--- src/rtl/bcd_conv_ctrl.sv ---
// Sequencer for the serial BCD-to-binary converter: accepts a packed BCD word, clears the
// converter, feeds digits MSD-first, then holds the result. Optional macro: BCD_CTRL_DIGIT_CHECK_EN.
module bcd_conv_ctrl #(
    parameter int unsigned DIGITS = 2,
    parameter int unsigned OUT_W  = 8
) (
    input  logic                  clk,
    input  logic                  reset,
    input  logic                  in_valid,
    output logic                  in_ready,
    input  logic [4*DIGITS-1:0]   bcd_in,
    output logic                  conv_clear,
    output logic                  conv_load,
    output logic [3:0]            conv_digit,
    input  logic [OUT_W-1:0]      conv_result,
    output logic                  out_valid,
    input  logic                  out_ready,
    output logic [OUT_W-1:0]      result,
    output logic                  err
);

    localparam int unsigned CNT_W   = (DIGITS > 1) ? $clog2(DIGITS) : 1;
    localparam int unsigned SHIFT_W = 4 * DIGITS;

    typedef enum logic [2:0] {
        StIdle,
        StClear,
        StFeed,
        StWait,
        StDone
    } state_e;

    state_e               state_q, state_d;
    logic [SHIFT_W-1:0]   shift_q, shift_d;
    logic [CNT_W-1:0]     cnt_q, cnt_d;
    logic [OUT_W-1:0]     result_q, result_d;
    logic                 err_q, err_d;
    logic                 accept;
    logic                 last_digit;
    logic                 bad_digit;

    assign accept     = in_valid & in_ready;
    assign last_digit = (cnt_q == CNT_W'(DIGITS - 1));

`ifdef BCD_CTRL_DIGIT_CHECK_EN
    always_comb begin
        bad_digit = 1'b0;
        for (int i = 0; i < int'(DIGITS); i++) begin
            if (bcd_in[4*i +: 4] > 4'd9) begin
                bad_digit = 1'b1;
            end
        end
    end
`else
    assign bad_digit = 1'b0;
`endif

    always_ff @(posedge clk or negedge reset) begin
        if (!reset) begin
            state_q <= StIdle;
        end else begin
            state_q <= state_d;
        end
    end

    always_comb begin
        state_d = state_q;
        unique case (state_q)
            StIdle: begin
                if (accept) begin
                    state_d = bad_digit ? StDone : StClear;
                end
            end
            StClear: state_d = StFeed;
            StFeed: begin
                if (last_digit) begin
                    state_d = StWait;
                end
            end
            StWait: state_d = StDone;
            StDone: begin
                if (out_ready) begin
                    state_d = StIdle;
                end
            end
            default: state_d = StIdle;
        endcase
    end

    always_comb begin
        shift_d  = shift_q;
        cnt_d    = cnt_q;
        result_d = result_q;
        err_d    = err_q;
        case (state_q)
            StIdle: begin
                if (accept) begin
                    shift_d = bcd_in;
                    // A rejected word reports immediately with a zero result.
                    if (bad_digit) begin
                        result_d = '0;
                        err_d    = 1'b1;
                    end
                end
            end
            StClear: cnt_d = '0;
            StFeed: begin
                shift_d = shift_q << 4;
                cnt_d   = cnt_q + CNT_W'(1);
            end
            StWait: begin
                result_d = conv_result;
                err_d    = 1'b0;
            end
            default: ;
        endcase
    end

    always_ff @(posedge clk or negedge reset) begin
        if (!reset) begin
            shift_q  <= '0;
            cnt_q    <= '0;
            result_q <= '0;
            err_q    <= 1'b0;
        end else begin
            shift_q  <= shift_d;
            cnt_q    <= cnt_d;
            result_q <= result_d;
            err_q    <= err_d;
        end
    end

    always_comb begin
        // Held low while reset is asserted even though the state is already idle.
        in_ready   = (state_q == StIdle) && reset;
        conv_clear = (state_q == StClear);
        conv_load  = (state_q == StFeed);
        conv_digit = conv_load ? shift_q[SHIFT_W-1 -: 4] : 4'd0;
        out_valid  = (state_q == StDone);
        result     = result_q;
        err        = err_q;
    end

endmodule

--- config.mk ---
export PLATFORM = ihp-sg13g2
export DESIGN_NAME = bcd_conv_ctrl
export DESIGN_NICKNAME = d
export VERILOG_FILES = /design/src/rtl/bcd_conv_ctrl.sv
export SDC_FILE = /design/constraint.sdc
export NUM_CORES = 1
export LEC_CHECK = 0
export ABC_AREA = 1
export BUFFER_PORTS_ARGS = -buffer_cell sg13g2_buf_2
export CAP_MARGIN = 15
export CORE_MARGIN = 30
export CORE_UTILIZATION = 35
export CTS_BUF_LIST = sg13g2_buf_8
export CTS_CLUSTER_SIZE = 7
export DETAILED_ROUTE_END_ITERATION = 16
export HOLD_SLACK_MARGIN = 0.12
export RECOVER_POWER = 50
export SLEW_MARGIN = 15
export SYNTH_ARGS = -nofsm -noshare
export SYNTH_HDL_FRONTEND = slang
export SYNTH_SLANG_ARGS = --single-unit
export TNS_END_PERCENT = 10
--- constraint.sdc ---
create_clock -name clk -period 1.62 [get_ports clk]
set_input_delay 0.486 -clock clk [delete_from_list [all_inputs] [get_ports clk]]
set_output_delay 0.486 -clock clk [all_outputs]
set_load 0.02 [all_outputs]
# Yosys cells after proc, flatten, opt, wreduce, memory -nomap -nowiden
# Cells that the tools add are included.
[totals]
ff_bits = 20
wordCells = 27
out_inout_bits = 17
in_bits = 20
[op_classes]
n_addsub = 1
eq_ne = 7
reduce_logical = 6
bitwise = 1
n_mux = 8
[ops]
columns = ["op", "n"]
rows = [
  ["8-bit one-hot mux with 2 select lines", 1],
  ["3-bit one-hot mux with 5 select lines", 1],
  ["3-bit 2-to-1 mux", 3],
  ["8-bit 2-to-1 mux", 1],
  ["3-bit by 2-bit equality test with 1-bit output (second input constant)", 2],
  ["4-bit 2-to-1 mux", 1],
  ["2-bit by 1-bit inequality test with 1-bit output (second input constant)", 2],
  ["2-bit nonzero test", 2],
  ["3-bit by 1-bit equality test with 1-bit output (second input constant)", 1],
  ["3-bit equality test (second input constant)", 1],
  ["3-bit zero test", 1],
  ["3-bit AND reduction", 1],
  ["2-bit inequality test (second input constant)", 1],
  ["1-bit one-hot mux with 2 select lines", 1],
  ["2-bit AND reduction", 1],
  ["1-bit adder (second input constant)", 1],
  ["1-bit bitwise AND", 1],
  ["1-bit logical AND", 1],
]

# Depth between registers and ports, before layout
# Gate-level depths: netlist of run 1.
[logic_depth]
ltp_word = 5
ltp_mapped = 6
mapped_depth_nobuf = 6

# Least setup slack after synthesis of run 1
# Ideal clock, no wire load.
[synth_path]
kind = "register -> output"
startpoint = "register state_q[0]"
endpoint = "output port conv_digit[0]"
n_path_buf = 1
slack_ps = 416
t_arrival_ps = 718
path_stages_with_launch = 5
path_cell_list = "dfrbpq_1 -> nor2_2 -> nand2_2 -> buf_2 -> nor2b_1"
[synth_via]
elab_chain_len = 2
[synth_lines]
columns = ["element", "line", "source"]
rows = [
  ["from (decl)", "33", "state_e state_q, state_d;"],
  ["from (signal assigned)", "60", "state_q <= StIdle;"],
  ["from (signal assigned)", "62", "state_q <= state_d;"],
  ["3-bit by 2-bit equality test with 1-bit output", "137", "conv_load = (state_q == StFeed);"],
  ["4-bit 2-to-1 mux", "138", "conv_digit = conv_load ? shift_q[SHIFT_W-1 -: 4] : 4'd0;"],
  ["to (decl)", "14", "output logic [3:0] conv_digit,"],
]
# No other way between the ends.

# Worst setup path in the final report of run 1
[layout_path]
startpoint = "register state_q[0]"
endpoint = "output port conv_digit[1]"
# Same word-level chain as after synthesis.

==> run metrics, run 1 <==
slew margin rel.=90.0%; total track usage=3.22%; CTS H-Tree Depth=2; Layout Utilization=45.2%; synth unique cells=19; worst setup path class=reg -> out; vias post-DR=744; Leakage=168 nW; Compound-Gate Fraction of Synth Area=0.857%; fmax=687 MHz; DR DRC count=0; Root Driver=buf_8; Slew @ Worst Pin=0.251 ns; num ports=37; CP delay by family, top=simple AND/OR/NAND/NOR gates; Placed Instances=136; simple-gate share of the synthesized area=27.3%; final setup skew=0.00150 ns; 1st-iter DRT viols=37; mux contribution to synthesized area=8.57%; Tapcell Cnt=0; Critical Path Start Type=register; hold buffer count at cts=0; slowest stage cell, crit path=dfrbpq_1; # diodes=0; vias per cell=5.28; worst-path cell chain=nor2_2 -> nand2_2 -> buf_1 -> nor2b_1 -> buf_2; Final Hold Vio Count=0; post-synthesis average cell area=17.3 um^2; Final min period=1.46 ns; Cell Count, Final, Fillers Out=141; xor/xnor share of the synthesized area=0%; max layer used=Metal3; number of global-route vias before repair=832; die area=16800 um^2; period utilization=89.8%; max-fanout violation count=0; YS warnings=1; Register Area=980 um^2; worst path arrival time=0.97 ns; routed wire length=3.69 mm; die height=130 um; post-route ant nets=0; initial antenna violation count=0; Std-Cell Rows=18; initial core utilization=36.0%; post-synth top area share=57.8%; CP Capture Type=primary output; final setup TNS=0 ns; sequential area share after synthesis=57.8%; CTS tree=done; PortBufs=35; Synth area leader=dfrbpq_1; Reg clk slew, reported paths=0.03 ns; critical path's largest stage delay=0.21 ns; chip width=130 um; RSZ-0062 raised after global routing=false; final setup violation count=0; clk sinks=20; VDD IR max=3.87 mV; nets=163; max cap viols=0; Post-CTS Setup Repair Bufs=0; Mapped Cells=98; first-pass GRT wire length=5.51 mm; Post-CTS Resized=0; pwr/cell area=997 nW/um^2; CP bufs+invs=2; WL Metal3=1.57 mm; Skew-Pair Late Insertion Delay=0.14 ns; Hold/Removal Path Class=reg -> reg; Metal4 WL=0 um; area growth from synthesis to layout=25.4%; Mapped Area=1690 um^2; peak fanout along the critical path=8; largest net degree at the start of global routing=9; main combinational cell family by area after synthesis=simple AND/OR/NAND/NOR gates; core area=4700 um^2; area of the multi-input gates=622 um^2; GPL Wtd Cong=0.523; drt pass-1 iters=4; fin. max-slew vios=0; WL per Instance=26.1 um; dpl hpwl=3.01 mm; Metal2 wire length=2.11 mm; Filler cells=312; share of cells above drive strength 1=25.5%; clk buf depth=2; syn nets=118; Synth area leaders=dfrbpq_1 (58%), nand2_1 (14%), mux2_1 (8.6%); worst path required time=1.13 ns; synthesized flop and latch total=20; outcome=completed; TritonCTS Buffers=5; gr ovfl total=0
==> registers in the layout (all words and copies together), names as in the netlist <==
signal   cells
result       8
state_q      3
shift_q      8
cnt_q        1
==> layer usage <==
| metal | vias up | global-route usage [%] |
|---|---|---|
| Metal4 | 0 | 0 |
| Metal5 | - | 0 |
| Metal3 | 0 | 5.08 |
| Metal1 | 413 | - |
| Metal2 | 331 | 8.14 |
==> cell type report <==
| type | instances | area share (%) |
|---|---|---|
| flip-flops and latches | 20 | 46.1 |
| multi-input cells | 66 | 29.3 |
| repair buffers | 42 | 16.6 |
| clock buffers | 5 | 5.55 |
| inverters | 7 | 2.13 |
| tie cells | 1 | 0.342 |
==> metrics by stage <==
step / total power (W) / hold WS [ns] / area (um^2) / worst slack, ns
final: 0.00212 / 0.291 / 2120 / 0.165
after global routing: 0.00224 / 0.303 / 2120 / 0.0917
after CTS: 0.00217 / 0.293 / 2140 / 0.146
after detailed placement: 0.00181 / 0.285 / 2020 / 0.278
after global placement: 0.00180 / 0.280 / 2020 / 0.277
after floorplan: 0.00156 / 0.269 / 1690 / 0.416
==> cell usage in the layout, fill, tap and decap left out, drive strengths merged <==
cell and instances:
nand3 13, dfrbpq 20, tielo 1, buf 47
nor2b 4, nand2 33, nand2b 1, nor3 2
a21oi 1, nor2 3, inv 7, mux2 8
and3 1
==> path summary, 6_finish.rpt <==
| check | startpoint | endpoint | slack (ns) | cells past startpoint |
|---|---|---|---|---|
| setup / recovery | state_q[0] | conv_digit[1] | 0.16 | 5 |
| min in group asynchronous | reset | shift_q[7] | 0.68 | 1 |
| max in group asynchronous | reset | shift_q[1] | 0.63 | 2 |
| hold reg to reg | shift_q[5] | shift_q[5] | 0.29 | 2 |
| hold / removal | shift_q[5] | shift_q[5] | 0.29 | 2 |
| setup reg to reg | state_q[0] | shift_q[7] | 0.56 | 8 |
==> kinds of logic (layout without fill, tap and decap cells) <==
kind of cell           Yosys count  count (layout)
multiplexers                     8               8
AND/OR/NAND/NOR                 57              57
AO/OA/AOI/OAI                    1               1
buffers and inverters           11              54
flip-flops                      20              20
other                            1               1
==> tightest hold or removal path: cells and delay by family, from the launching register on <==
| family | cells | cell delay (ns) |
|---|---|---|
| and+or+nand+nor | 2 | 0.08 |
| DFF | 1 | 0.17 |
==> synth_stat cells <==
master,count
nor2_1,2
dfrbpq_1,20
a21oi_2,1
buf_4,1
nor2b_1,4
nand3_1,13
inv_4,1
buf_1,1
nand2_2,1
inv_2,1
nor3_1,2
nor2_2,1
and3_1,1
buf_2,2
inv_1,5
tielo,1
nand2b_1,1
mux2_1,8
nand2_1,32
==> power breakdown <==
group,internal (W),switching (W),total [W]
sequential,0.00101,0.0000822,0.00109
combinational,0.000286,0.000392,0.000678
clock,0.000227,0.000126,0.000353
total,0.00152,0.000600,0.00212
Power figures use the tool's default switching activity.
==> run 2: changes to the inputs <==
--- a/config.mk
+++ b/config.mk
@@ -9,7 +9,7 @@
 export BUFFER_PORTS_ARGS = -buffer_cell sg13g2_buf_2
 export CAP_MARGIN = 15
 export CORE_MARGIN = 30
-export CORE_UTILIZATION = 35
+export CORE_UTILIZATION = 25
 export CTS_BUF_LIST = sg13g2_buf_8
 export CTS_CLUSTER_SIZE = 7
 export DETAILED_ROUTE_END_ITERATION = 16
==> run 2 against run 1 <==
Via count shrank 1.9%. Sequential power is essentially flat. Clock power shrank 1%. Critical path depth is the same. Power grew 0.43%. Critical path type unchanged. Combinational power grew 2%. Highest routed layer is now Metal4. Final area grew 0.68%.
==> run metrics, run 2 (synthesized netlist as in run 1, its figures left out) <==
Std-Cell Rows=21 (+3); die height=142 um (+9.8%); number of global-route vias before repair=813 (-2.3%); first-pass GRT wire length=5.44 mm (-1.2%); P_int=0.00153 W (+0.69%); initial core utilization=26.0% (-10 points); dpl cell area=2030 um^2 (+0.36%); CP delay by family, top=simple AND/OR/NAND/NOR gates; Final Hold Vio Count=0 (unchanged); drt pass-1 iters=4 (unchanged); core area=6520 um^2 (+39%); Filler cells=454 (+46%); routed wire length=3.70 mm (+0.41%); WHS Path Cells=2 (unchanged); Reg power frac=51.1% (-0.2 points); Final min period=1.41 ns (-0.0447 ns); Skew-Pair Late Insertion Delay=0.14 ns (about the same); vias per cell=5.14 (-2.6%); WL per Instance=26.1 um (-0.30%); peak fanout along the critical path=7 (-1); RR Startpoint=state_q[0]; VDD IR max=5.61 mV (+45%); PortBufs=35 (unchanged); chip width=142 um (+9.8%); Critical Path Start Type=register; R2R Path End=cnt_q; combinational share of power=32.5% (+0.5 points); commonest non-fill, non-tap cell in the layout=nand2_1; max-fanout violation count=0 (unchanged); TritonCTS Buffers=5 (unchanged); largest net degree at the start of global routing=9 (unchanged); worst path required time=1.13 ns (about the same); period utilization=87.1% (-2.8 points); # diodes=0 (unchanged); initial antenna violation count=0 (unchanged); sw power=0.000599 W (-0.26%); worst path arrival time=0.92 ns (-0.05 ns); Reg clk slew, reported paths=0.03 ns (about the same); slew margin rel.=91.1% (+1.1 points); fmax=709 MHz (+3.2%); Post-CTS Setup Repair Bufs=0 (unchanged); GPL Wtd Cong=0.545 (+4.1%); final setup violation count=0 (unchanged); clk sinks=20 (unchanged); Post-CTS Resized=0 (unchanged); vias post-DR=730 (-1.9%); DR DRC count=0 (unchanged); worst setup path class=reg -> out; share of cells above drive strength 1=28.2% (+2.6 points); post-route ant nets=0 (unchanged); CP Capture Type=primary output; Hold Startpoint=shift_q[3]; nets=164 (+0.61%); CP bufs+invs=2 (unchanged); Hold/Removal Path Class=reg -> reg; final setup TNS=0 ns (unchanged); r2r worst-path depth=5 (-3); Clock Power Share=16.4% (-0.3 points); Sw Share=28.1% (-0.19 points); dpl hpwl=3.10 mm (+2.9%); gr ovfl total=0 (unchanged); num ports=37 (unchanged); clk buf depth=2 (unchanged); worst-path cell chain=nor2_2 -> nand2_2 -> buf_1 -> nor2b_1 -> buf_2; design area=2140 um^2 (+0.68%); outcome=completed; CTS H-Tree Depth=2 (unchanged); slowest stage cell, crit path=dfrbpq_1; final setup skew=0.000890 ns (-0.000605 ns); fin. max-slew vios=0 (unchanged); critical path's largest stage delay=0.21 ns (about the same); CTS tree=done; Slew @ Worst Pin=0.222 ns (-0.0284 ns); Root Driver=buf_8; max cap viols=0 (unchanged); pwr/cell area=995 nW/um^2 (-0.25%); WHS Endpoint=shift_q[3]; reg2reg setup slack=0.68 ns (+0.12 ns); 1st-iter DRT viols=34 (-8.1%); Leakage=281 nW (+67%); die area=20300 um^2 (+21%); area growth from synthesis to layout=26.2%; commonest cells after routing, fill and taps aside=nand2_1 (32), buf_2 (30), dfrbpq_1 (20); total track usage=2.61% (-0.61 points); Tapcell Cnt=0 (unchanged); hold buffer count at cts=0 (unchanged); RSZ-0062 raised after global routing=false
-- run 2: changes by cell type in the layout (fill, tap and decap cells not counted) --
cell | before | now
buf_1 | 16 | 13
buf_2 | 26 | 30
-- run 2: how the worst max path moves through the flow --
stage | start | slack (ns) | depth (start not counted) | endpoint
3_3_place_gp | reset | 0.33 | 3 | in_ready
3_5_place_dp | reset | 0.32 | 3 | in_ready
6_report | state_q[0] | 0.21 | 5 | conv_digit[3]
2_1_floorplan | state_q[0] | 0.42 | 4 | conv_digit[0]
5_1_grt | state_q[0] | 0.13 | 5 | conv_digit[3]
4_1_cts | state_q[0] | 0.19 | 5 | conv_digit[3]
-- run 2: layout make-up --
class | instances | area [um^2] | share of cell area (%)
Sequential cell | 20 | 980 | 45.8
Multi-Input combinational cell | 66 | 622 | 29.1
Inverter | 7 | 45.4 | 2.12
Timing Repair Buffer | 43 | 367 | 17.1
Tie cell | 1 | 7.26 | 0.339
Clock buffer | 5 | 118 | 5.51
-- run 2: worst register-to-register path, delay by kind of cell, from the launching register on --
kind / cells / stage delay, ns
buffers and inverters: 1 / 0.15
DFF: 1 / 0.21
and+or+nand+nor: 4 / 0.46
-- run 2: metrics by stage --
stage / power [W] / instances / hold WS [ns] / setup WS (ns) / utilization, %
final: 0.00213 / 142 / 0.291 / 0.209 / 32.8
after global routing: 0.00226 / 142 / 0.303 / 0.125 / 32.8
after CTS: 0.00218 / 142 / 0.296 / 0.190 / 33.0
after detailed placement: 0.00181 / 137 / 0.286 / 0.315 / 31.2
after global placement: 0.00181 / 137 / 0.285 / 0.334 / 31.2
after floorplan: 0.00156 / 98 / 0.269 / 0.416 / -
-- run 2: per-layer routing --
layer	GRT usage, %	routed length (um)	vias to the layer above
Metal1	-	-	417
Metal2	5.36	1700	311
Metal3	5.07	1990	2
Metal4	0	3	0
Metal5	0	0	-
-- run 2: power by group through the flow --
| stage | combinational, W | sequential (W) | clock (W) |
|---|---|---|---|
| detailed placement | 0.000717 | 0.00110 | 0 |
| global placement | 0.000716 | 0.00109 | 0 |
| CTS | 0.000726 | 0.00109 | 0.000359 |
| floorplan | 0.000431 | 0.00113 | 0 |
| global route | 0.000780 | 0.00110 | 0.000375 |
| finish | 0.000692 | 0.00109 | 0.000349 |
==> run 3: changes to the inputs <==
--- a/config.mk
+++ b/config.mk
@@ -14,6 +14,7 @@
 export CTS_CLUSTER_SIZE = 7
 export DETAILED_ROUTE_END_ITERATION = 16
 export HOLD_SLACK_MARGIN = 0.12
+export PLACE_DENSITY_LB_ADDON = 0.1
 export RECOVER_POWER = 50
 export SLEW_MARGIN = 15
 export SYNTH_ARGS = -nofsm -noshare
==> run 3 against run 2 <==
Count of clock-buffer cells in the layout did not move. Critical endpoint is now conv_digit[2]. Sequential power barely moved. Register-to-register slack got worse by 0.22 ns.
==> run metrics, run 3 (synthesized netlist as in run 1, its figures left out) <==
outcome=completed; grt peak-use layer=Metal3; fin. max-slew vios=0 (unchanged); worst path arrival time=0.93 ns (about the same); CP bufs+invs=2 (unchanged); period utilization=87.6% (+0.49 points); critical path's largest stage delay=0.21 ns (about the same); RSZ-0062 raised after global routing=false; Leakage=282 nW (+0.26%); design area=2130 um^2 (-0.51%); gr ovfl total=0 (unchanged); hold buffer count at cts=0 (unchanged); DR DRC count=0 (unchanged); 1st-iter DRT viols=15 (-56%); Root Driver=buf_8; Critical Path Start Type=register; die area=20300 um^2 (unchanged); chip width=142 um (unchanged); initial core utilization=26.0% (unchanged); Final Hold Vio Count=0 (unchanged); worst setup path class=reg -> out; fmax=705 MHz (-0.56%); max cap viols=0 (unchanged); clk sinks=20 (unchanged); Final min period=1.42 ns (+0.00796 ns); final setup violation count=0 (unchanged); Skew-Pair Late Insertion Delay=0.14 ns (about the same); dpl hpwl=3.28 mm (+5.9%); CP delay by family, top=simple AND/OR/NAND/NOR gates; GRT Metal3 Usage=5.51% (+0.44 points); slew margin rel.=90.6% (-0.55 points); worst path required time=1.13 ns (about the same); CTS H-Tree Depth=2 (unchanged); grt Metal4 use=0% (unchanged); VDD IR max=4.85 mV (-14%); share of cells above drive strength 1=23.8% (-4.4 points); worst-path cell chain=nor2_2 -> nand2_2 -> buf_1 -> nor2b_1 -> buf_2; # diodes=0 (unchanged); Post-CTS Resized=0 (unchanged); drt pass-1 iters=2 (-2); pwr/cell area=995 nW/um^2 (about the same); routed wire length=3.96 mm (+6.8%); nets=165 (+0.61%); core area=6520 um^2 (unchanged); num ports=37 (unchanged); PortBufs=35 (unchanged); final setup TNS=0 ns (unchanged); GPL Wtd Cong=0.528 (-3.0%); final setup skew=0.00196 ns (+0.00107 ns); area growth from synthesis to layout=25.6%; WL per Instance=27.7 um (+6.1%); dpl cell area=2040 um^2 (+0.36%); Post-CTS Setup Repair Bufs=0 (unchanged); commonest non-fill, non-tap cell in the layout=nand2_1; commonest cells after routing, fill and taps aside=nand2_1 (32), buf_2 (26), dfrbpq_1 (20); Reg clk slew, reported paths=0.02 ns (about the same); total track usage=2.76% (+0.15 points); number of global-route vias before repair=859 (+5.7%); largest net degree at the start of global routing=9 (unchanged); post-route ant nets=0 (unchanged); clk buf depth=2 (unchanged); first-pass GRT wire length=5.67 mm (+4.1%); CTS tree=done; slowest stage cell, crit path=dfrbpq_1; Slew @ Worst Pin=0.236 ns (+0.0137 ns); peak fanout along the critical path=8 (+1); vias per cell=5.22 (+1.6%); TritonCTS Buffers=5 (unchanged); CP Capture Type=primary output; Hold/Removal Path Class=reg -> reg; total power=0.00212 W (-0.50%); Metal2 GRT Util=5.47% (+0.11 points); vias post-DR=747 (+2.3%); Std-Cell Rows=21 (unchanged); max-fanout violation count=0 (unchanged); Tapcell Cnt=0 (unchanged); initial antenna violation count=0 (unchanged); die height=142 um (unchanged)
==> run 3: worst paths after layout <==
check                      slack (ns)             to  startpoint  cells after the start
max in group asynchronous        0.52      result[5]       reset                      3
setup reg to reg                 0.46     shift_q[3]  state_q[0]                      7
setup / recovery                 0.20  conv_digit[2]  state_q[0]                      5
hold reg to reg                  0.29     shift_q[7]  shift_q[7]                      2
hold / removal                   0.29     shift_q[7]  shift_q[7]                      2
min in group asynchronous        0.62          cnt_q       reset                      1
==> run 3: power by group <==
part           switching (W)  total [W]  internal, W
Sequential         0.0000773    0.00108      0.00101
Combinational       0.000399   0.000686     0.000287
Clock               0.000121   0.000349     0.000227
Total               0.000598    0.00212      0.00152
==> run 3: per-stage QoR <==
step	instances	worst slack [ns]	hold WS, ns	util (%)
final	143	0.201	0.288	32.7
after global placement	138	0.314	0.282	31.3
after global routing	143	0.102	0.304	32.7
after detailed placement	138	0.312	0.284	31.3
after CTS	143	0.175	0.293	33.1
after floorplan	98	0.416	0.269	-
==> run 3: final cells by class <==
cell class	instances	area, um^2
sequential	20	980
multi-input combinational	66	617
inverter	7	39.9
fill	454	4390
timing repair buffer	44	367
tie	1	7.26
clock buffer	5	118
==> run 3: worst min-delay path, delay by kind of cell, from the launching register on <==
kind | cells | cell delay, ns
flip-flops | 1 | 0.17
AND/OR/NAND/NOR | 2 | 0.08
==> run 3: per-layer routing <==
metal | wire length (um) | vias up | share of wire, %
Metal1 | - | 420 | -
Metal2 | 1760 | 327 | 45
Metal3 | 2190 | 0 | 55
Metal4 | 0 | 0 | 0
Metal5 | 0 | - | 0
